This design was run with modified .lib files in place of the original ASAP7 PDK's. Gate delays, capacitances and power were changed (see the excerpt below), so these are not the results of the original ASAP7. The PDK's .lef, .gds and wire RC files are unchanged.

### src/rtl/alu_ctrl.sv
// alu_ctrl: registered, flow-controlled front end for the 8-bit 4-function ALU.
// Commands are queued in a small FIFO and executed strictly one at a time.
// Each command drives the ALU select/operand lines for one settle cycle, then
// the result is captured into the accumulator and returned on the rsp channel.
//
// Handshake rules for both channels (cmd_* and rsp_*): a transfer happens on a
// rising edge where valid and ready are both high. Once valid is raised, the
// producer holds valid and its payload stable until that transfer edge. Ready
// may change freely and does not depend on valid.
module alu_ctrl #(
    parameter int WIDTH = 8,
    parameter int DEPTH = 4
) (
    input  logic             clk,
    input  logic             rstn,
    input  logic             cmd_valid,
    output logic             cmd_ready,
    input  logic [1:0]       cmd_op,
    input  logic             cmd_acc,
    input  logic [WIDTH-1:0] cmd_a,
    input  logic [WIDTH-1:0] cmd_b,
    output logic             alu_s1,
    output logic             alu_s2,
    output logic [WIDTH-1:0] alu_p,
    output logic [WIDTH-1:0] alu_q,
    input  logic [WIDTH:0]   alu_y,
    output logic             rsp_valid,
    input  logic             rsp_ready,
    output logic [WIDTH:0]   rsp_y,
    output logic             rsp_zero,
    output logic [WIDTH-1:0] acc,
    output logic [1:0]       dbg_state
);

    localparam int AW = (DEPTH > 1) ? $clog2(DEPTH) : 1;
    localparam int EW = 2 + 1 + 2 * WIDTH;
    localparam logic [AW:0] FULL_CNT = DEPTH[AW:0];

    localparam logic [1:0] S_IDLE    = 2'd0;
    localparam logic [1:0] S_ISSUE   = 2'd1;
    localparam logic [1:0] S_CAPTURE = 2'd2;
    localparam logic [1:0] S_RESPOND = 2'd3;

    logic [EW-1:0]    mem [DEPTH];
    logic [AW-1:0]    wr_ptr;
    logic [AW-1:0]    rd_ptr;
    logic [AW:0]      count;
    logic [1:0]       state;

    logic             push;
    logic             pop;
    logic [EW-1:0]    head;
    logic [1:0]       head_op;
    logic             head_acc;
    logic [WIDTH-1:0] head_a;
    logic [WIDTH-1:0] head_b;

    // No bypass: a full FIFO refuses a push even if a pop happens the same edge.
    assign cmd_ready = (count != FULL_CNT);
    assign push      = cmd_valid & cmd_ready;
    // Pop only when the FSM is ready to start the next command.
    assign pop       = (count != '0) &&
                       ((state == S_IDLE) || ((state == S_RESPOND) && rsp_ready));

    assign head     = mem[rd_ptr];
    assign head_op  = head[EW-1 -: 2];
    assign head_acc = head[2*WIDTH];
    assign head_a   = head[2*WIDTH-1 -: WIDTH];
    assign head_b   = head[WIDTH-1:0];

    assign dbg_state = state;

    // Command storage: write the accepted entry at the write pointer.
    always_ff @(posedge clk) begin
        if (rstn && push) begin
            mem[wr_ptr] <= {cmd_op, cmd_acc, cmd_a, cmd_b};
        end
    end

    // FIFO pointers and occupancy; pointers wrap naturally (DEPTH is a power of two).
    always_ff @(posedge clk) begin
        if (!rstn) begin
            wr_ptr <= '0;
            rd_ptr <= '0;
            count  <= '0;
        end else begin
            if (push) begin
                wr_ptr <= wr_ptr + 1'b1;
            end
            if (pop) begin
                rd_ptr <= rd_ptr + 1'b1;
            end
            case ({push, pop})
                2'b10:   count <= count + 1'b1;
                2'b01:   count <= count - 1'b1;
                default: count <= count;
            endcase
        end
    end

    // Execution FSM: pop -> settle -> capture -> hold response until accepted.
    always_ff @(posedge clk) begin
        if (!rstn) begin
            state     <= S_IDLE;
            alu_s1    <= 1'b0;
            alu_s2    <= 1'b0;
            alu_p     <= '0;
            alu_q     <= '0;
            rsp_valid <= 1'b0;
            rsp_y     <= '0;
            rsp_zero  <= 1'b0;
            acc       <= '0;
        end else begin
            case (state)
                S_IDLE: begin
                    if (pop) begin
                        alu_s1 <= head_op[1];
                        alu_s2 <= head_op[0];
                        alu_p  <= head_acc ? acc : head_a;
                        alu_q  <= head_b;
                        state  <= S_ISSUE;
                    end
                end
                S_ISSUE: begin
                    state <= S_CAPTURE;
                end
                S_CAPTURE: begin
                    // The ALU leaves y[WIDTH] undriven for logic ops, so mask it.
                    rsp_y     <= {alu_y[WIDTH] & ~alu_s1, alu_y[WIDTH-1:0]};
                    rsp_zero  <= (alu_y[WIDTH-1:0] == '0);
                    acc       <= alu_y[WIDTH-1:0];
                    rsp_valid <= 1'b1;
                    state     <= S_RESPOND;
                end
                S_RESPOND: begin
                    if (rsp_ready) begin
                        rsp_valid <= 1'b0;
                        if (pop) begin
                            alu_s1 <= head_op[1];
                            alu_s2 <= head_op[0];
                            alu_p  <= head_acc ? acc : head_a;
                            alu_q  <= head_b;
                            state  <= S_ISSUE;
                        end else begin
                            state <= S_IDLE;
                        end
                    end
                end
                default: begin
                    state <= S_IDLE;
                end
            endcase
        end
    end

endmodule

### config.mk
export PLATFORM = asap7
export DESIGN_NAME = alu_ctrl
export DESIGN_NICKNAME = d
export VERILOG_FILES = /design/src/rtl/alu_ctrl.sv
export SDC_FILE = /design/constraint.sdc
export NUM_CORES = 1
export LEC_CHECK = 0
export ABC_AREA = 1
export BUFFER_PORTS_ARGS = -buffer_cell BUFx2_ASAP7_75t_R
export CELL_PAD_IN_SITES_DETAIL_PLACEMENT = 0
export CELL_PAD_IN_SITES_GLOBAL_PLACEMENT = 1
export CORE_UTILIZATION = 42
export CORNER = WC
export CTS_BUF_LIST = BUFx8_ASAP7_75t_R BUFx16f_ASAP7_75t_R
export CTS_CLUSTER_SIZE = 12
export DETAILED_ROUTE_END_ITERATION = 10
export PLACE_DENSITY_LB_ADDON = 0.1
export SKIP_CTS_REPAIR_TIMING = 1
export SLEW_MARGIN = 20
export SYNTH_ARGS = -nofsm -noshare
export SYNTH_HDL_FRONTEND = slang
export SYNTH_SLANG_ARGS = --single-unit
export TNS_END_PERCENT = 20
export WC_NLDM_LIB_FILES = /design/modified/asap7sc7p5t_AO_RVT_SS_nldm_211120.lib /design/modified/asap7sc7p5t_INVBUF_RVT_SS_nldm_220122.lib /design/modified/asap7sc7p5t_OA_RVT_SS_nldm_211120.lib /design/modified/asap7sc7p5t_SIMPLE_RVT_SS_nldm_211120.lib /design/modified/asap7sc7p5t_SEQ_RVT_SS_nldm_220123.lib
### constraint.sdc
# times in ps, capacitances in fF
create_clock -name clk -period 640 [get_ports clk]
set_clock_uncertainty 5 [all_clocks]
set_input_delay 128 -clock clk [delete_from_list [all_inputs] [get_ports clk]]
set_output_delay 128 -clock clk [all_outputs]
set_load 10 [all_outputs]
### asap7_excerpts/config.mk
# From asap7/config.mk (excerpt)
# A value set with ?= is a default, which the design's own settings replace.
export DONT_USE_CELLS          = *x1p*_ASAP7* *xp*_ASAP7*
export DONT_USE_CELLS          += SDF* ICG*
export PLACE_DENSITY ?= 0.60
export MIN_ROUTING_LAYER       ?= M2
export MIN_CLK_ROUTING_LAYER   ?= M4
export MAX_ROUTING_LAYER       ?= M7
### asap7_excerpts/tech.lef
# From asap7/lef/asap7_tech_1x_201209.lef (excerpt)
LAYER M1
  TYPE ROUTING ;
  DIRECTION VERTICAL ;
  PITCH 0.036 ;
  WIDTH 0.018 ;
END M1
LAYER M2
  TYPE ROUTING ;
  DIRECTION HORIZONTAL ;
  WIDTH 0.018 ;
  PITCH 0.045 0.036 ;
END M2
LAYER M3
  TYPE ROUTING ;
  DIRECTION VERTICAL ;
  PITCH 0.036 ;
  WIDTH 0.018 ;
END M3
LAYER M4
  TYPE ROUTING ;
  DIRECTION HORIZONTAL ;
  PITCH 0.048 ;
  WIDTH 0.024 ;
END M4
LAYER M5
  TYPE ROUTING ;
  DIRECTION VERTICAL ;
  PITCH 0.048 ;
  WIDTH 0.024 ;
END M5
LAYER M6
  TYPE ROUTING ;
  DIRECTION HORIZONTAL ;
  PITCH 0.064 ;
  WIDTH 0.032 ;
END M6
LAYER M7
  TYPE ROUTING ;
  DIRECTION VERTICAL ;
  PITCH 0.064 ;
  WIDTH 0.032 ;
  TYPE ROUTING ;
  DIRECTION VERTICAL ;
END M7
# From asap7/lef/asap7sc7p5t_28_R_1x_220121a.lef (excerpt)
SITE asap7sc7p5t
  CLASS CORE ;
  SIZE 0.054 BY 0.270 ;
END asap7sc7p5t
### asap7_excerpts/setRC.tcl
# From asap7/setRC.tcl (excerpt)
# Resistance in kohm and capacitance in fF, per um of wire. Final timing uses extracted values instead.
set_layer_rc -layer M2 -resistance 4.62311E-02 -capacitance 1.84542E-01
set_layer_rc -layer M3 -resistance 3.63251E-02 -capacitance 1.53955E-01
set_layer_rc -layer M4 -resistance 2.03083E-02 -capacitance 1.89434E-01
set_layer_rc -layer M5 -resistance 1.93005E-02 -capacitance 1.71593E-01
set_layer_rc -layer M6 -resistance 1.18619E-02 -capacitance 1.76146E-01
set_layer_rc -layer M7 -resistance 1.25311E-02 -capacitance 1.47030E-01
set_wire_rc -signal -resistance 3.23151E-02 -capacitance 1.73323E-01
set_wire_rc -clock -resistance 5.13971E-02 -capacitance 1.44549E-01
### asap7_excerpts/modified/cells.lib
/* modified .lib: these are not the original PDK's values */
/* Excerpt of the modified library that the flow read. Cells: for some kinds of gate, the type with
   the most instances after synthesis of run 1. Some cells of the worst setup path after layout of
   run 1 are included. Delay tables are given for some arcs of that path, cut to the rows and
   columns near its slews and loads. Of an arc's conditions, only those that set its delay on the
   path are kept. The other tables are samples, cut to their first index points. Units and nominal
   conditions, the same in each file, are given once. Everything else is left out. */
/* /design/modified/asap7sc7p5t_AO_RVT_SS_nldm_211120.lib (modified) */
library (asap7sc7p5t_AO_RVT_SS_nldm_211120) {
  delay_model : table_lookup;
  capacitive_load_unit (1,ff);
  leakage_power_unit : "1pW";
  time_unit : "1ps";
  voltage_unit : "1V";
  input_threshold_pct_fall : 50;
  input_threshold_pct_rise : 50;
  nom_voltage : 0.63;
  output_threshold_pct_fall : 50;
  output_threshold_pct_rise : 50;
  slew_lower_threshold_pct_fall : 10;
  slew_lower_threshold_pct_rise : 10;
  slew_upper_threshold_pct_fall : 90;
  slew_upper_threshold_pct_rise : 90;
  lu_table_template (delay_template_7x7_x1) {
    variable_1 : input_net_transition;
    variable_2 : total_output_net_capacitance;
  }
  cell (AO21x1_ASAP7_75t_R) {
    area : 0.08748;
    leakage_power () {
      value : 3701.72;
    }
    pin (Y) {
      direction : output;
      function : "(A1 * A2) + (B)";
      timing () {
        related_pin : "A1";
        timing_sense : positive_unate;
        timing_type : combinational;
        cell_rise (delay_template_7x7_x1) {
          index_1 ("5, 10, 20");
          index_2 ("0.72, 1.44, 2.88");
          values ( \
            "41.947, 50.873, 67.3183", \
            "44.0935, 53.0249, 69.4677", \
            "48.2453, 57.1183, 73.5666" \
          );
        }
      }
    }
    pin (A1) {
      direction : input;
      capacitance : 0.42704;
      rise_capacitance : 0.42704;
      fall_capacitance : 0.42086;
    }
    pin (A2) {
      direction : input;
      capacitance : 0.438449;
      rise_capacitance : 0.438252;
      fall_capacitance : 0.438449;
    }
    pin (B) {
      direction : input;
      capacitance : 0.439187;
      rise_capacitance : 0.436033;
      fall_capacitance : 0.439187;
    }
  }
}
/* /design/modified/asap7sc7p5t_INVBUF_RVT_SS_nldm_220122.lib (modified) */
library (asap7sc7p5t_INVBUF_RVT_SS_nldm_211120) {
  lu_table_template (delay_template_7x7_x1) {
    variable_1 : input_net_transition;
    variable_2 : total_output_net_capacitance;
  }
  cell (BUFx12f_ASAP7_75t_R) {
    area : 0.26244;
    pin (Y) {
      direction : output;
      function : "A";
      timing () {
        related_pin : "A";
        timing_sense : positive_unate;
        timing_type : combinational;
        cell_fall (delay_template_7x7_x1) {
          index_1 ("40, 80, 160");
          index_2 ("11.52, 23.04, 46.08");
          values ( \
            "52.095, 59.8044, 73.3542", \
            "65.4973, 73.581, 87.3807", \
            "83.4573, 92.0439, 106.38" \
          );
        }
      }
    }
    pin (A) {
      direction : input;
      capacitance : 2.21931;
      rise_capacitance : 2.21931;
      fall_capacitance : 2.21832;
    }
  }
  cell (BUFx2_ASAP7_75t_R) {
    area : 0.0729;
    leakage_power () {
      value : 2395.09;
    }
    pin (Y) {
      direction : output;
      function : "A";
    }
    pin (A) {
      direction : input;
      capacitance : 0.51663;
      rise_capacitance : 0.51663;
      fall_capacitance : 0.516502;
    }
  }
  cell (INVx1_ASAP7_75t_R) {
    area : 0.04374;
    leakage_power () {
      value : 1336.53;
    }
    pin (Y) {
      direction : output;
      function : "!A";
    }
    pin (A) {
      direction : input;
      capacitance : 0.474588;
      rise_capacitance : 0.474588;
      fall_capacitance : 0.474052;
    }
  }
  cell (INVx4_ASAP7_75t_R) {
    area : 0.08748;
    pin (Y) {
      direction : output;
      function : "!A";
      timing () {
        related_pin : "A";
        timing_sense : negative_unate;
        timing_type : combinational;
        cell_fall (delay_template_7x7_x1) {
          index_1 ("40, 80");
          index_2 ("2.88, 5.76");
          values ( \
            "20.0987, 26.8942", \
            "27.1077, 36.5646" \
          );
        }
      }
    }
    pin (A) {
      direction : input;
      capacitance : 1.78017;
      rise_capacitance : 1.78017;
      fall_capacitance : 1.7786;
    }
  }
  cell (INVx6_ASAP7_75t_R) {
    area : 0.11664;
    pin (Y) {
      direction : output;
      function : "!A";
      timing () {
        related_pin : "A";
        timing_sense : negative_unate;
        timing_type : combinational;
        cell_rise (delay_template_7x7_x1) {
          index_1 ("20, 40, 80");
          index_2 ("5.76, 11.52, 23.04");
          values ( \
            "19.2125, 26.5024, 41.1573", \
            "25.6049, 35.1401, 49.9849", \
            "33.7772, 47.2524, 66.6968" \
          );
        }
      }
    }
    pin (A) {
      direction : input;
      capacitance : 2.65017;
      rise_capacitance : 2.65017;
      fall_capacitance : 2.64707;
    }
  }
}
/* /design/modified/asap7sc7p5t_OA_RVT_SS_nldm_211120.lib (modified) */
library (asap7sc7p5t_OA_RVT_SS_nldm_211120) {
  lu_table_template (delay_template_7x7_x1) {
    variable_1 : input_net_transition;
    variable_2 : total_output_net_capacitance;
  }
  power_lut_template (power_template_7x7_x1) {
    variable_1 : input_transition_time;
    variable_2 : total_output_net_capacitance;
  }
  cell (OA21x2_ASAP7_75t_R) {
    area : 0.10206;
    leakage_power () {
      value : 4043;
    }
    pin (Y) {
      direction : output;
      function : "(A1 * B) + (A2 * B)";
      timing () {
        related_pin : "B";
        timing_sense : positive_unate;
        timing_type : combinational;
        when : "(A1 * !A2)";
        cell_rise (delay_template_7x7_x1) {
          index_1 ("10, 20, 40");
          index_2 ("1.44, 2.88");
          values ( \
            "59.9058, 70.4881", \
            "64.4855, 75.0882", \
            "73.5431, 84.1396" \
          );
        }
      }
      internal_power () {
        related_pin : "B";
        when : "(!A1 * A2)";
        rise_power (power_template_7x7_x1) {
          index_1 ("5, 10");
          index_2 ("1.44, 2.88");
          values ( \
            "0.0936047, 0.0977167", \
            "0.092295, 0.0962622" \
          );
        }
      }
    }
    pin (A1) {
      direction : input;
      capacitance : 0.564306;
      rise_capacitance : 0.559164;
      fall_capacitance : 0.564306;
    }
    pin (A2) {
      direction : input;
      capacitance : 0.597216;
      rise_capacitance : 0.597216;
      fall_capacitance : 0.59636;
    }
    pin (B) {
      direction : input;
      capacitance : 0.584769;
      rise_capacitance : 0.584769;
      fall_capacitance : 0.578102;
    }
  }
}
/* /design/modified/asap7sc7p5t_SIMPLE_RVT_SS_nldm_211120.lib (modified) */
library (asap7sc7p5t_SIMPLE_RVT_SS_nldm_211120) {
  lu_table_template (delay_template_7x7_x1) {
    variable_1 : input_net_transition;
    variable_2 : total_output_net_capacitance;
  }
  power_lut_template (power_template_7x7_x1) {
    variable_1 : input_transition_time;
    variable_2 : total_output_net_capacitance;
  }
  cell (AND2x2_ASAP7_75t_R) {
    area : 0.08748;
    leakage_power () {
      value : 2506.89;
    }
    pin (Y) {
      direction : output;
      function : "(A * B)";
      timing () {
        related_pin : "A";
        timing_sense : positive_unate;
        timing_type : combinational;
        cell_rise (delay_template_7x7_x1) {
          index_1 ("5, 10");
          index_2 ("1.44, 2.88");
          values ( \
            "37.1144, 44.5562", \
            "38.9847, 46.4229" \
          );
        }
      }
    }
    pin (A) {
      direction : input;
      capacitance : 0.519095;
      rise_capacitance : 0.519095;
      fall_capacitance : 0.507099;
    }
    pin (B) {
      direction : input;
      capacitance : 0.56885;
      rise_capacitance : 0.56827;
      fall_capacitance : 0.56885;
    }
  }
  cell (NAND2x1_ASAP7_75t_R) {
    area : 0.08748;
    leakage_power () {
      value : 1693.03;
    }
    pin (Y) {
      direction : output;
      function : "(!A) + (!B)";
      internal_power () {
        related_pin : "B";
        rise_power (power_template_7x7_x1) {
          index_1 ("5, 10, 20");
          index_2 ("0.72, 1.44, 2.88");
          values ( \
            "0.165672, 0.170854, 0.174624", \
            "0.158868, 0.165357, 0.169851", \
            "0.153585, 0.157085, 0.163636" \
          );
        }
      }
    }
    pin (A) {
      direction : input;
      capacitance : 0.961895;
      rise_capacitance : 0.961895;
      fall_capacitance : 0.928117;
    }
    pin (B) {
      direction : input;
      capacitance : 0.961422;
      rise_capacitance : 0.961326;
      fall_capacitance : 0.961422;
    }
  }
  cell (NAND2x2_ASAP7_75t_R) {
    area : 0.1458;
    pin (Y) {
      direction : output;
      function : "(!A) + (!B)";
      timing () {
        related_pin : "A";
        timing_sense : negative_unate;
        timing_type : combinational;
        cell_fall (delay_template_7x7_x1) {
          index_1 ("10, 20, 40");
          index_2 ("2.88, 5.76, 11.52, 23.04, 46.08");
          values ( \
            "18.8019, 26.7018, 42.4174, 73.7752, 136.445", \
            "22.2637, 30.1977, 45.9331, 77.296, 140.023", \
            "27.6162, 36.6391, 52.5703, 84.0854, 146.734" \
          );
        }
      }
      timing () {
        related_pin : "B";
        timing_sense : negative_unate;
        timing_type : combinational;
        cell_fall (delay_template_7x7_x1) {
          index_1 ("40, 80");
          index_2 ("2.88, 5.76, 11.52");
          values ( \
            "28.3484, 38.1219, 54.1008", \
            "36.9494, 50.3199, 70.4802" \
          );
        }
      }
    }
    pin (A) {
      direction : input;
      capacitance : 1.86287;
      rise_capacitance : 1.86287;
      fall_capacitance : 1.79954;
    }
    pin (B) {
      direction : input;
      capacitance : 1.98739;
      rise_capacitance : 1.98739;
      fall_capacitance : 1.98499;
    }
  }
  cell (NOR2x1_ASAP7_75t_R) {
    area : 0.08748;
    leakage_power () {
      value : 3381.32;
    }
    pin (Y) {
      direction : output;
      function : "(!A * !B)";
      timing () {
        related_pin : "A";
        timing_sense : negative_unate;
        timing_type : combinational;
        cell_rise (delay_template_7x7_x1) {
          index_1 ("5, 10");
          index_2 ("0.72, 1.44");
          values ( \
            "19.662, 26.2187", \
            "21.9633, 28.5686" \
          );
        }
      }
    }
    pin (A) {
      direction : input;
      capacitance : 1.02482;
      rise_capacitance : 0.99527;
      fall_capacitance : 1.02482;
    }
    pin (B) {
      direction : input;
      capacitance : 1.04166;
      rise_capacitance : 1.04166;
      fall_capacitance : 1.03978;
    }
  }
  cell (OR2x2_ASAP7_75t_R) {
    area : 0.08748;
    leakage_power () {
      value : 3787.22;
    }
    pin (Y) {
      direction : output;
      function : "(A) + (B)";
      timing () {
        related_pin : "A";
        timing_sense : positive_unate;
        timing_type : combinational;
        cell_rise (delay_template_7x7_x1) {
          index_1 ("5, 10, 20");
          index_2 ("1.44, 2.88, 5.76");
          values ( \
            "49.5638, 59.6455, 77.8926", \
            "53.1417, 63.2139, 81.5183", \
            "59.921, 69.9672, 88.2277" \
          );
        }
      }
    }
    pin (A) {
      direction : input;
      capacitance : 0.572371;
      rise_capacitance : 0.562218;
      fall_capacitance : 0.572371;
    }
    pin (B) {
      direction : input;
      capacitance : 0.589053;
      rise_capacitance : 0.589053;
      fall_capacitance : 0.587836;
    }
  }
  cell (XOR2x2_ASAP7_75t_R) {
    area : 0.16038;
    leakage_power () {
      value : 7010.96;
    }
    pin (Y) {
      direction : output;
      function : "(A * !B) + (!A * B)";
      timing () {
        related_pin : "A";
        timing_sense : positive_unate;
        timing_type : combinational;
        when : "!B";
        cell_rise (delay_template_7x7_x1) {
          index_1 ("5, 10, 20");
          index_2 ("1.44, 2.88");
          values ( \
            "51.5106, 61.0315", \
            "53.7819, 63.2825", \
            "57.6946, 67.1948" \
          );
        }
      }
    }
    pin (A) {
      direction : input;
      capacitance : 0.79642;
      rise_capacitance : 0.736497;
      fall_capacitance : 0.79642;
    }
    pin (B) {
      direction : input;
      capacitance : 0.847087;
      rise_capacitance : 0.847087;
      fall_capacitance : 0.839563;
    }
  }
}
/* /design/modified/asap7sc7p5t_SEQ_RVT_SS_nldm_220123.lib (modified) */
library (asap7sc7p5t_SEQ_RVT_SS_nldm_220123) {
  lu_table_template (delay_template_7x7) {
    variable_1 : input_net_transition;
    variable_2 : total_output_net_capacitance;
  }
  power_lut_template (passive_power_template_7x1) {
    variable_1 : input_transition_time;
  }
  cell (DFFHQNx1_ASAP7_75t_R) {
    area : 0.2916;
    leakage_power () {
      value : 5037.18;
    }
    pin (QN) {
      direction : output;
      function : "IQN";
      timing () {
        related_pin : "CLK";
        timing_sense : non_unate;
        timing_type : rising_edge;
        cell_fall (delay_template_7x7) {
          index_1 ("10, 20, 40");
          index_2 ("2.88, 5.76");
          values ( \
            "140.07, 169.018", \
            "145.556, 174.516", \
            "155.938, 184.903" \
          );
        }
      }
    }
    pin (CLK) {
      direction : input;
      capacitance : 0.486835;
      rise_capacitance : 0.486758;
      fall_capacitance : 0.486835;
      internal_power () {
        when : "(!D * !QN)";
        fall_power (passive_power_template_7x1) {
          index_1 ("5, 10, 20");
          values ( \
            "0.419711, 0.417755, 0.413945" \
          );
        }
      }
    }
    pin (D) {
      direction : input;
      capacitance : 0.571951;
      rise_capacitance : 0.571951;
      fall_capacitance : 0.565336;
    }
    ff (IQN,IQNN) {
      clocked_on : "CLK";
      next_state : "!D";
    }
  }
}
Results with the modified .lib:
=== The excerpt's cells in the synthesized netlist of run 1 ===
{| class="wikitable"
|+ Instances and area
! cell !! count !! area (µm²)
|-
| DFFHQNx1 || 116 || 33.826
|-
| NAND2x1 || 108 || 9.448
|-
| OA21x2 || 94 || 9.594
|-
| AO21x1 || 93 || 8.136
|-
| INVx1 || 62 || 2.712
|-
| BUFx2 || 34 || 2.479
|-
| NAND2x2 || 16 || 2.333
|-
| NOR2x1 || 14 || 1.225
|-
| BUFx12f || 5 || 1.312
|-
| AND2x2 || 4 || 0.350
|-
| INVx4 || 2 || 0.175
|-
| XOR2x2 || 1 || 0.160
|-
| INVx6 || 1 || 0.117
|-
| OR2x2 || 1 || 0.087
|-
| types not in the excerpt (13) || 52 || 6.532
|-
| all cells || 603 || 78.484
|}

=== Cell delays on the worst setup path of the routed design of run 1 ===
Extracted parasitics: loads include the wires, and delays are computed at the effective capacitance, not at the whole load.

* Path type: register to register
* Launch clock arrival: 151.3 ps

{| class="wikitable"
|+ Arc by arc
! cell !! pins !! edge in and out !! input wire delay (ps) !! slew at the input (ps) !! fanout !! output load (fF) !! cell delay (ps)
|-
| DFFHQNx1 || CLK -> QN || rise -> fall || 0.0 || 23.9 || 3 || 3.89 || 157.6
|-
| NAND2x2 || B -> Y || fall -> rise || 0.3 || 100.6 || 1 || 1.84 || 45.0
|-
| INVx4 || A -> Y || rise -> fall || 0.1 || 50.7 || 3 || 3.80 || 24.3
|-
| NAND2x2 || B -> Y || fall -> rise || 0.2 || 26.0 || 2 || 2.74 || 29.8
|-
| NAND2x2 || B -> Y || rise -> fall || 0.2 || 45.1 || 5 || 5.53 || 38.5
|-
| INVx6 || A -> Y || fall -> rise || 0.7 || 47.0 || 2 || 2.69 || 21.5
|-
| NAND2x2 || A -> Y || rise -> fall || 0.3 || 23.8 || 3 || 3.68 || 25.3
|-
| INVx4 || A -> Y || fall -> rise || 0.6 || 43.6 || 2 || 4.07 || 26.4
|-
| NAND2x2 || A -> Y || rise -> fall || 0.2 || 31.8 || 7 || 12.61 || 52.2
|-
| BUFx12f || A -> Y || fall -> fall || 1.6 || 90.9 || 7 || 15.62 || 70.4
|-
| NAND2x2 || B -> Y || fall -> rise || 1.2 || 33.4 || 1 || 0.64 || 22.6
|-
| OA21x2 || B -> Y || rise -> rise || 0.0 || 39.7 || 1 || 0.64 || 67.5
|}

* Data arrival time: 738.1 ps
* Required time: 751.0 ps
* Path slack: 12.9 ps

Results with the modified .lib:
==> results of run 1 <==
[power breakdown]
group	switching, mW	leakage [nW]	total (mW)	internal (mW)
combinational	0.268	1120	0.468	0.199
sequential	0.0509	574	0.341	0.289
clock	0.0787	167	0.241	0.162
[synthesized netlist by cell type]
cell,instances
XOR2x2,1
BUFx12f,5
AOI22x1,1
INVx4,2
BUFx4f,2
DFFHQNx1,116
NAND2x1,108
AO21x1,93
AND2x2,4
NAND2x2,16
OAI22x1,2
AND3x1,3
INVx1,62
AND4x1,1
AOI211x1,1
NOR3x1,1
AO22x1,1
INVx6,1
OA211x2,2
BUFx3,3
AOI21x1,24
OR2x2,1
BUFx2,34
NAND3x1,9
OA21x2,94
NOR2x1,14
BUFx6f,2
[cell type report]
type / instances / area share
multi-input cells: 376 / 0.403
flip-flops and latches: 116 / 0.364
repair buffers: 112 / 0.104
clock buffers: 17 / 0.0571
inverters: 65 / 0.0325
well taps: 100 / 0.0314
clock inverters: 12 / 0.00816
[metrics by stage]
stage | cells | area (µm²) | hold slack (ps) | setup TNS, ps
2_1_floorplan | 603 | 78.8 | 139 | -3190
3_5_place_dp | 757 | 85.0 | 144 | 0
4_1_cts | 786 | 91.1 | 20.4 | -5.54
3_3_place_gp | 757 | 85.0 | 143 | 0
5_1_grt | 798 | 92.9 | 16.9 | -39.4
6_report | 798 | 92.9 | 22.4 | 0
[worst max path at each step]
stage | to | slack (ps) | cells after the start
3_3_place_gp | count[0] | 5 | 8
6_report | mem[1][12] | 13 | 11
5_1_grt | mem[1][0] | -6 | 11
3_5_place_dp | count[0] | 5 | 8
4_1_cts | cmd_ready | -6 | 4
2_1_floorplan | mem[1][10] | -63 | 12
[sequential cells by signal (all words and copies together) (netlist names), named ones only]
| register | flops |
|---|---|
| alu_p | 8 |
| count | 3 |
| rd_ptr | 2 |
| wr_ptr | 2 |
| rsp_zero | 1 |
| alu_s2 | 1 |
| alu_s1 | 1 |
| rsp_valid | 1 |
| alu_q | 8 |
| mem | 76 |
| rsp_y | 9 |
| dbg_state | 2 |
[routing by layer]
metal  global-route usage  vias to the layer above
M7                      0                        -
M1                      -                     2116
M4                 0.0303                       42
M5                 0.0226                        0
M2                  0.174                     2827
M6                      0                        0
M3                  0.146                      211
[logic make-up (layout without fill, tap and decap cells)]
family,after synthesis,in the layout,share of synthesized area
AO/OA/AOI/OAI,218,218,0.274
AND/OR/NAND/NOR,157,157,0.196
flip-flops,116,116,0.431
buffers and inverters,111,206,0.0966
XOR/XNOR,1,1,0.00204
==> reports/qor.csv, run 1 <==
metric,value,unit
status,finished clean,
drt pass-1 iters,3,
final net count,720,
sequence of cells on the critical path,NAND2x2 -> INVx4 -> NAND2x2 -> NAND2x2 -> INVx6 -> NAND2x2 -> INVx4 -> NAND2x2 -> BUFx12f -> NAND2x2 -> OA21x2,
antenna cells,0,
clock sinks,116,
# setup viols final,0,
"Seq/Total Area, Yosys",0.431,
pin count of the biggest net entering global routing,23,
initial core utilization,0.427,
Final Critical Period,627,ps
clk slew on worst S/H paths,24,ps
required time of the critical path,751,ps
Synth top area share,0.431,
Boundary Pins,72,
Worst Path Arrival,738,ps
Tcrit/Tclk final,0.980,
cells after synthesis,603,
Worst-Skew Late Latency,154,ps
total power,1.05,mW
Die W,15.7,µm
IO Port Bufs,71,
Reg area,33.8,µm²
Setup CP Type,reg2reg,
worst IR drop on VDD,3.09,mV
M2 wire length,648,µm
# DRC,0,
worst r2r src,count[1],
Cell variety after synth,27,
DR WL M4,109,µm
slowest stage cell on the critical path,DFFHQNx1,
Highest Signal Layer,M5,
Worst-Margin Slew,150,ps
Leak Pwr,1860,nW
Critical path origin,count[1],
clock root cell,BUFx8,
Yosys reg bits,116,
core footprint,184,µm²
WL per Instance,1.88,µm
antenna-violating nets left,0,
Multi-input gate area,37.4,µm²
H-Tree Depth,4,
Worst Setup Start Kind,flop,
Hold Path Class,in2reg,
final WL,1.50,mm
Power per Cell Area,11300,nW/µm²
Layout area overhead,18.4,%
Die ar.,246,µm²
FP Rows,50,
synthesized area per cell,0.130,µm²
Top Family by Delay on Critical Path,simple AND/OR/NAND/NOR gates,
Filler cells,956,
CP max stage delay,158,ps
CP endpoint kind,flop,
DPL Wire Length,1.05,mm
max_slew headroom,0.532,
Critical R2R Capture,mem[1][12],
DR vias/cell,6.51,
via count,5196,
R2R depth,11,
Tot GR Track Use,0.0763,
pre-CTS WS,5.45,ps
first-pass GRT wire length,2.38,mm
Final Max Tran Viols,0,
height of the die,15.7,µm
WP buf/inv,4,
setup ws final,12.9,ps
"commonest non-fill, non-tap cell in the layout",DFFHQNx1,
Yosys Warn Count,1,
RSZ-0062 raised after global routing,yes,
Hold Crit Depth,2,
most frequent cells in the layout,"DFFHQNx1 (115), NAND2x1 (102), OA21x2 (94)",
M3 wire length,698,µm
Final GP Congestion,0.546,
Achievable Freq,1.59,GHz
total CTS buffers,17,
R2R Setup Slk,13,ps
Netlist Area Pre-Place,78.5,µm²
DRT iter0 DRCs,58,
leading area contributor after synthesis,DFFHQNx1,
max-cap viol count,0,
Hold Path Sink,rd_ptr[0],
Final Hold Viols,0,
hold path start,rstn,
vias in the first global route,4879,
CTS tree,done,
Post-Syn Nets,635,
main area contributors after synthesis,"DFFHQNx1 (43%), OA21x2 (12%), NAND2x1 (12%)",
Overflow after GRT,0,
Final Util,0.506,
clock buffer depth,2,
share of layout cells above drive strength 1,0.384,
crit path max fanout,7,
"most used cell, CP",NAND2x2,
Power figures use the tool's default switching activity.
==> run 2: changes to the inputs <==
--- a/config.mk
+++ b/config.mk
@@ -7,14 +7,12 @@
 export LEC_CHECK = 0
 export ABC_AREA = 1
 export BUFFER_PORTS_ARGS = -buffer_cell BUFx2_ASAP7_75t_R
-export CELL_PAD_IN_SITES_DETAIL_PLACEMENT = 0
-export CELL_PAD_IN_SITES_GLOBAL_PLACEMENT = 1
-export CORE_UTILIZATION = 42
+export CORE_UTILIZATION = 53
 export CORNER = WC
 export CTS_BUF_LIST = BUFx8_ASAP7_75t_R BUFx16f_ASAP7_75t_R
 export CTS_CLUSTER_SIZE = 12
 export DETAILED_ROUTE_END_ITERATION = 10
-export PLACE_DENSITY_LB_ADDON = 0.1
+export PLACE_DENSITY = 0.78
 export SKIP_CTS_REPAIR_TIMING = 1
 export SLEW_MARGIN = 20
 export SYNTH_ARGS = -nofsm -noshare
Results with the modified .lib:
==> run 2 against run 1 <==
Combinational power down 1%. Global-route usage up 1.4 points. Die area shrank 18%.
==> reports/qor.csv, run 2 (synthesized netlist as in run 1, its figures left out) <==
metric,value,unit,change
height of the die,14.2,µm,was 15.7 µm
grt M4 use,0.0330,,was 0.0303
clk slew on worst S/H paths,25,ps,was 24 ps
core footprint,144,µm²,was 184 µm²
pre-CTS WS,13.9,ps,was 5.45 ps
Leak Pwr,1810,nW,was 1860 nW
Setup CP Type,reg2reg,,unchanged
Top Registers,"mem: 76 flops, rsp_y: 9 flops",,unchanged
Power per Cell Area,11500,nW/µm²,was 11300 nW/µm²
Final Non-Filler Cells,779,,was 798
H-Tree Depth,4,,unchanged
FP Rows,44,,was 50
hold_ws,28.6,ps,was 22.4 ps
switching share of power,0.381,,was 0.378
pin count of the biggest net entering global routing,27,,was 23
Final Util,0.636,,was 0.506
Internal,0.649,mW,was 0.651 mW
M3 wire length,673,µm,was 698 µm
Final Critical Period,626,ps,was 627 ps
# DRC,0,,unchanged
clock root cell,BUFx8,,unchanged
initial core utilization,0.546,,was 0.427
via count,5152,,was 5196
Achievable Freq,1.60,GHz,was 1.59 GHz
Worst-Skew Late Latency,153,ps,was 154 ps
sequential share of power,0.324,,was 0.325
drt pass-1 iters,4,,was 3
final net count,710,,was 720
DPL Wire Length,1.01,mm,was 1.05 mm
Final Cell Area,91.4,µm²,was 92.9 µm²
Die ar.,201,µm²,was 246 µm²
max-cap viol count,0,,unchanged
placed cells,745,,was 757
vias in the first global route,4961,,was 4879
GRT busiest layer,M2,,unchanged
Worst Setup Start Kind,flop,,unchanged
M2 wire length,546,µm,was 648 µm
"commonest non-fill, non-tap cell in the layout",DFFHQNx1,,unchanged
status,finished clean,,unchanged
setup ws final,13.8,ps,was 12.9 ps
IO Port Bufs,71,,unchanged
final WL,1.40,mm,was 1.50 mm
Boundary Pins,72,,unchanged
WL per Instance,1.80,µm,was 1.88 µm
Die W,14.2,µm,was 15.7 µm
antenna-violating nets left,0,,unchanged
DR WL M4,142,µm,was 109 µm
DRT iter0 DRCs,81,,was 58
first-pass GRT wire length,2.30,mm,was 2.38 mm
clock buffer depth,2,,unchanged
share of layout cells above drive strength 1,0.373,,was 0.384
Hold Path Class,in2reg,,unchanged
Final GP Congestion,0.563,,was 0.546
DR vias/cell,6.61,,was 6.51
total power,1.05,mW,about the same
number of flip-flops in the largest register,76,,unchanged
worst IR drop on VDD,2.89,mV,was 3.09 mV
Final Hold Viols,0,,unchanged
CP endpoint kind,flop,,unchanged
most frequent cells in the layout,"DFFHQNx1 (115), NAND2x1 (103), OA21x2 (94)",,"was DFFHQNx1 (115), NAND2x1 (102), OA21x2 (94)"
dpl cell area,84.6,µm²,was 85.0 µm²
Tcrit/Tclk final,0.978,,was 0.980
Sw Pwr,0.400,mW,was 0.397 mW
RSZ-0062 raised after global routing,yes,,unchanged
Largest Register,mem,,unchanged
clock share of power,0.236,,was 0.229
# setup viols final,0,,unchanged
Worst Path Arrival,736,ps,was 738 ps
M2 Track Usage GR,0.197,,was 0.174
post-route setup TNS,0,ps,unchanged
max_slew headroom,0.432,,was 0.532
Layout area overhead,16.4,%,was 18.4%
Overflow after GRT,0,,unchanged
M3 Use GR,0.179,,was 0.146
crit path max fanout,10,,was 7
Final Max Tran Viols,0,,unchanged
Worst-Margin Slew,182,ps,was 150 ps
clock sinks,116,,unchanged
total CTS buffers,17,,unchanged
required time of the critical path,750,ps,was 751 ps
Tot GR Track Use,0.0901,,was 0.0763
antenna cells,0,,unchanged
Comb pwr share,0.440,,was 0.446
CTS tree,done,,unchanged
==> run 2: changes by cell type in the layout (fill, tap and decap cells not counted), sizes merged <==
cell / delta
INV: +2
BUF: -10
CKINVDC: +1
==> run 2: per-layer routing <==
layer  part of all wire  vias to the layer above
M6                    0                        0
M2                 0.39                     2767
M4                 0.10                       42
M1                    -                     2099
M7                    0                        -
M5                0.027                        0
M3                 0.48                      244
==> run 2: critical path: stages (launching register included) <==
cell and delay, ps:
DFFHQNx1 143, NAND2x2 48, INVx4 26, NAND2x2 34
NAND2x2 31, INVx6 26, NAND2x2 29, INVx4 25
NAND2x2 43, BUFx6f 72, NAND2x2 28, OA21x2 71
==> run 2: area by class of cell <==
cell class	instances	area, µm²
well taps	88	2.57
fillers	714	52.3
inverters	65	3.02
repair buffers	102	7.98
multi-input cells	376	37.4
clock buffers	17	5.31
clock inverters	15	1.28
flip-flops and latches	116	33.8
==> run 2: path summary, 6_finish.rpt <==
kind | start | end | slack [ps] | cells after the start
worst max-delay path | count[1] | mem[1][6] | 14 | 11
worst min-delay path | rstn | flop | 29 | 2
worst max register to register | count[1] | mem[1][6] | 14 | 11
worst min register to register | rd_ptr[0] | flop | 140 | 2
==> run 2: power groups by stage <==
stage | Clock [mW] | Sequential [mW] | Combinational (mW)
floorplan | 0 | 0.341 | 0.401
global placement | 0 | 0.345 | 0.453
detailed placement | 0 | 0.347 | 0.458
CTS | 0.250 | 0.341 | 0.460
global route | 0.257 | 0.346 | 0.485
finish | 0.248 | 0.341 | 0.462
==> run 3: changes to the inputs <==
--- a/config.mk
+++ b/config.mk
@@ -7,12 +7,13 @@
 export LEC_CHECK = 0
 export ABC_AREA = 1
 export BUFFER_PORTS_ARGS = -buffer_cell BUFx2_ASAP7_75t_R
-export CORE_UTILIZATION = 53
+export CAP_MARGIN = 10
+export CORE_UTILIZATION = 45
 export CORNER = WC
 export CTS_BUF_LIST = BUFx8_ASAP7_75t_R BUFx16f_ASAP7_75t_R
 export CTS_CLUSTER_SIZE = 12
 export DETAILED_ROUTE_END_ITERATION = 10
-export PLACE_DENSITY = 0.78
+export PLACE_DENSITY = 0.68
 export SKIP_CTS_REPAIR_TIMING = 1
 export SLEW_MARGIN = 20
 export SYNTH_ARGS = -nofsm -noshare
Results with the modified .lib:
==> run 3 against run 2 <==
Critical path depth decreased by 7. Combinational power increased by 2%. Core utilization decreased by 8.5 points. Sequential cell count unchanged. Sequential share of layout area decreased by 1.1 points. Worst setup slack improved by 0.34 ps. Worst hold slack improved by 2.9 ps. Final cell count increased by 2.2%. Maximum frequency about the same. Via count decreased by 0.29%. Highest routed layer unchanged. Non-clock buffer count increased by 8. Largest power group unchanged. Largest cell class unchanged.
==> reports/qor.csv, run 3 (synthesized netlist as in run 1, its figures left out) <==
metric,value,unit,change
DRT iter0 DRCs,130,,was 81
status,finished clean,,unchanged
Leak Pwr,1880,nW,was 1810 nW
CTS tree,done,,unchanged
share of layout cells above drive strength 1,0.386,,was 0.373
antenna cells,0,,unchanged
Boundary Pins,72,,unchanged
setup ws final,14.2,ps,was 13.8 ps
Overflow after GRT,0,,unchanged
Final Cell Area,94.1,µm²,was 91.4 µm²
vias in the first global route,4866,,was 4961
core footprint,171,µm²,was 144 µm²
final net count,719,,was 710
Final GP Congestion,0.542,,was 0.563
clock root cell,BUFx8,,unchanged
pre-CTS WS,-2.08,ps,was 13.9 ps
M2 wire length,590,µm,was 546 µm
pin count of the biggest net entering global routing,22,,was 27
RSZ-0062 raised after global routing,yes,,unchanged
Power per Cell Area,11800,nW/µm²,was 11500 nW/µm²
Largest Register,mem,,unchanged
Worst-Skew Late Latency,152,ps,was 153 ps
via count,5137,,was 5152
Die W,15.2,µm,was 14.2 µm
# DRC,0,,unchanged
Setup CP Type,reg2out,,was reg2reg
post-route setup TNS,0,ps,unchanged
antenna-violating nets left,0,,unchanged
Multi-input gate area,37.5,µm²,was 37.4 µm²
max-cap viol count,0,,unchanged
# setup viols final,0,,unchanged
Layout area overhead,19.9,%,was 16.4%
clock buffer depth,2,,unchanged
clk slew on worst S/H paths,25,ps,about the same
worst IR drop on VDD,3.62,mV,was 2.89 mV
Hold Path Sink,dbg_state[1],,
final WL,1.48,mm,was 1.40 mm
Hold Path Class,in2reg,,unchanged
Filler cells,861,,was 714
DPL Wire Length,1.03,mm,was 1.01 mm
number of flip-flops in the largest register,76,,unchanged
Final Max Tran Viols,0,,unchanged
max_slew headroom,0.443,,was 0.432
H-Tree Depth,4,,unchanged
FP Rows,48,,was 44
dpl cell area,85.0,µm²,was 84.6 µm²
Final Critical Period,626,ps,about the same
Achievable Freq,1.60,GHz,about the same
"commonest non-fill, non-tap cell in the layout",DFFHQNx1,,unchanged
initial core utilization,0.460,,was 0.546
Tot GR Track Use,0.0782,,was 0.0901
first-pass GRT wire length,2.30,mm,about the same
WL per Instance,1.86,µm,was 1.80 µm
Worst Path Arrival,493,ps,was 736 ps
DR WL M4,127,µm,was 142 µm
Final Hold Viols,0,,unchanged
R2R Setup Slk,17,ps,was 14 ps
total CTS buffers,17,,unchanged
most frequent cells in the layout,"DFFHQNx1 (115), NAND2x1 (103), OA21x2 (94), BUFx2 (94), AO21x1 (93)",,"was DFFHQNx1 (115), NAND2x1 (103), OA21x2 (94)"
Die ar.,231,µm²,was 201 µm²
Critical R2R Capture,mem[3][9],,was mem[1][6]
Tcrit/Tclk final,0.978,,about the same
Worst Setup Start Kind,flop,,unchanged
clock sinks,116,,unchanged
Reg area,33.8,µm²,unchanged
CP endpoint kind,output port,,was flop
required time of the critical path,507,ps,was 750 ps
worst r2r src,count[1],,unchanged
crit path max fanout,3,,was 10
drt pass-1 iters,4,,unchanged
hold path start,rsp_ready,,was rstn
height of the die,15.2,µm,was 14.2 µm
Hold Crit Depth,3,,was 2
Top Registers,"mem: 76 flops, rsp_y: 9 flops",,unchanged
IO Port Bufs,71,,unchanged
DR vias/cell,6.45,,was 6.61
R2R depth,11,,unchanged
M3 wire length,720,µm,was 673 µm
Worst-Margin Slew,178,ps,was 182 ps
## run 3: changes by cell type in the layout (fill, tap and decap cells not counted)
| cell | change |
|---|---|
| BUFx10 | +1 |
| BUFx12f | +1 |
| BUFx16f | +5 |
| BUFx2 | +3 |
| BUFx3 | +1 |
| BUFx4f | +1 |
| BUFx5 | -1 |
| BUFx6f | +2 |
| INVx1 | -3 |
| INVx3 | -2 |
| NAND2x2 | +1 |
## run 3: area by class of cell
class,instances,share of cell area
timing repair buffer,110,0.0960
clock buffer,22,0.0734
tap,96,0.0297
inverter,65,0.0321
sequential,116,0.360
clock inverter,10,0.0107
multi-input combinational,377,0.399
## run 3: routing by layer
metal  GRT usage  share of wire  up-vias
M7             0              0        -
M6             0              0        0
M3         0.156           0.49      211
M5        0.0270          0.027        0
M2         0.172           0.40     2768
M4        0.0265          0.086       40
M1             -              -     2118
## run 3: worst max-delay path by stage
stage	to	cells past startpoint	from	slack, ps
finish	cmd_ready	4	count[1]	14
CTS	mem[1][14]	10	count[0]	-8
floorplan	mem[1][10]	12	count[1]	-63
global route	mem[1][14]	11	count[1]	-4
global placement	mem[1][14]	10	count[0]	6
detailed placement	mem[1][10]	10	count[0]	-2
## run 3: where the power goes
part	internal, mW	leakage, nW	switching, mW
clock network	0.208	216	0.0872
registers	0.289	574	0.0501
logic	0.200	1100	0.269
total	0.698	1880	0.407
## run 3: through the flow
| stage | hold slack (ps) | instances | total power, mW | util |
|---|---|---|---|---|
| 3_3_place_gp | 143 | 754 | 0.804 | 0.498 |
| 6_report | 31.5 | 796 | 1.11 | 0.551 |
| 5_1_grt | 27.8 | 796 | 1.14 | 0.551 |
| 3_5_place_dp | 148 | 754 | 0.809 | 0.498 |
| 2_1_floorplan | 139 | 603 | 0.742 | - |
| 4_1_cts | 29.2 | 786 | 1.10 | 0.544 |
## run 3: critical path, stage by stage (launching register included)
cell      delay (ps)
DFFHQNx1         144
NAND2x2           47
INVx4             26
NAND2x2           33
BUFx2             87
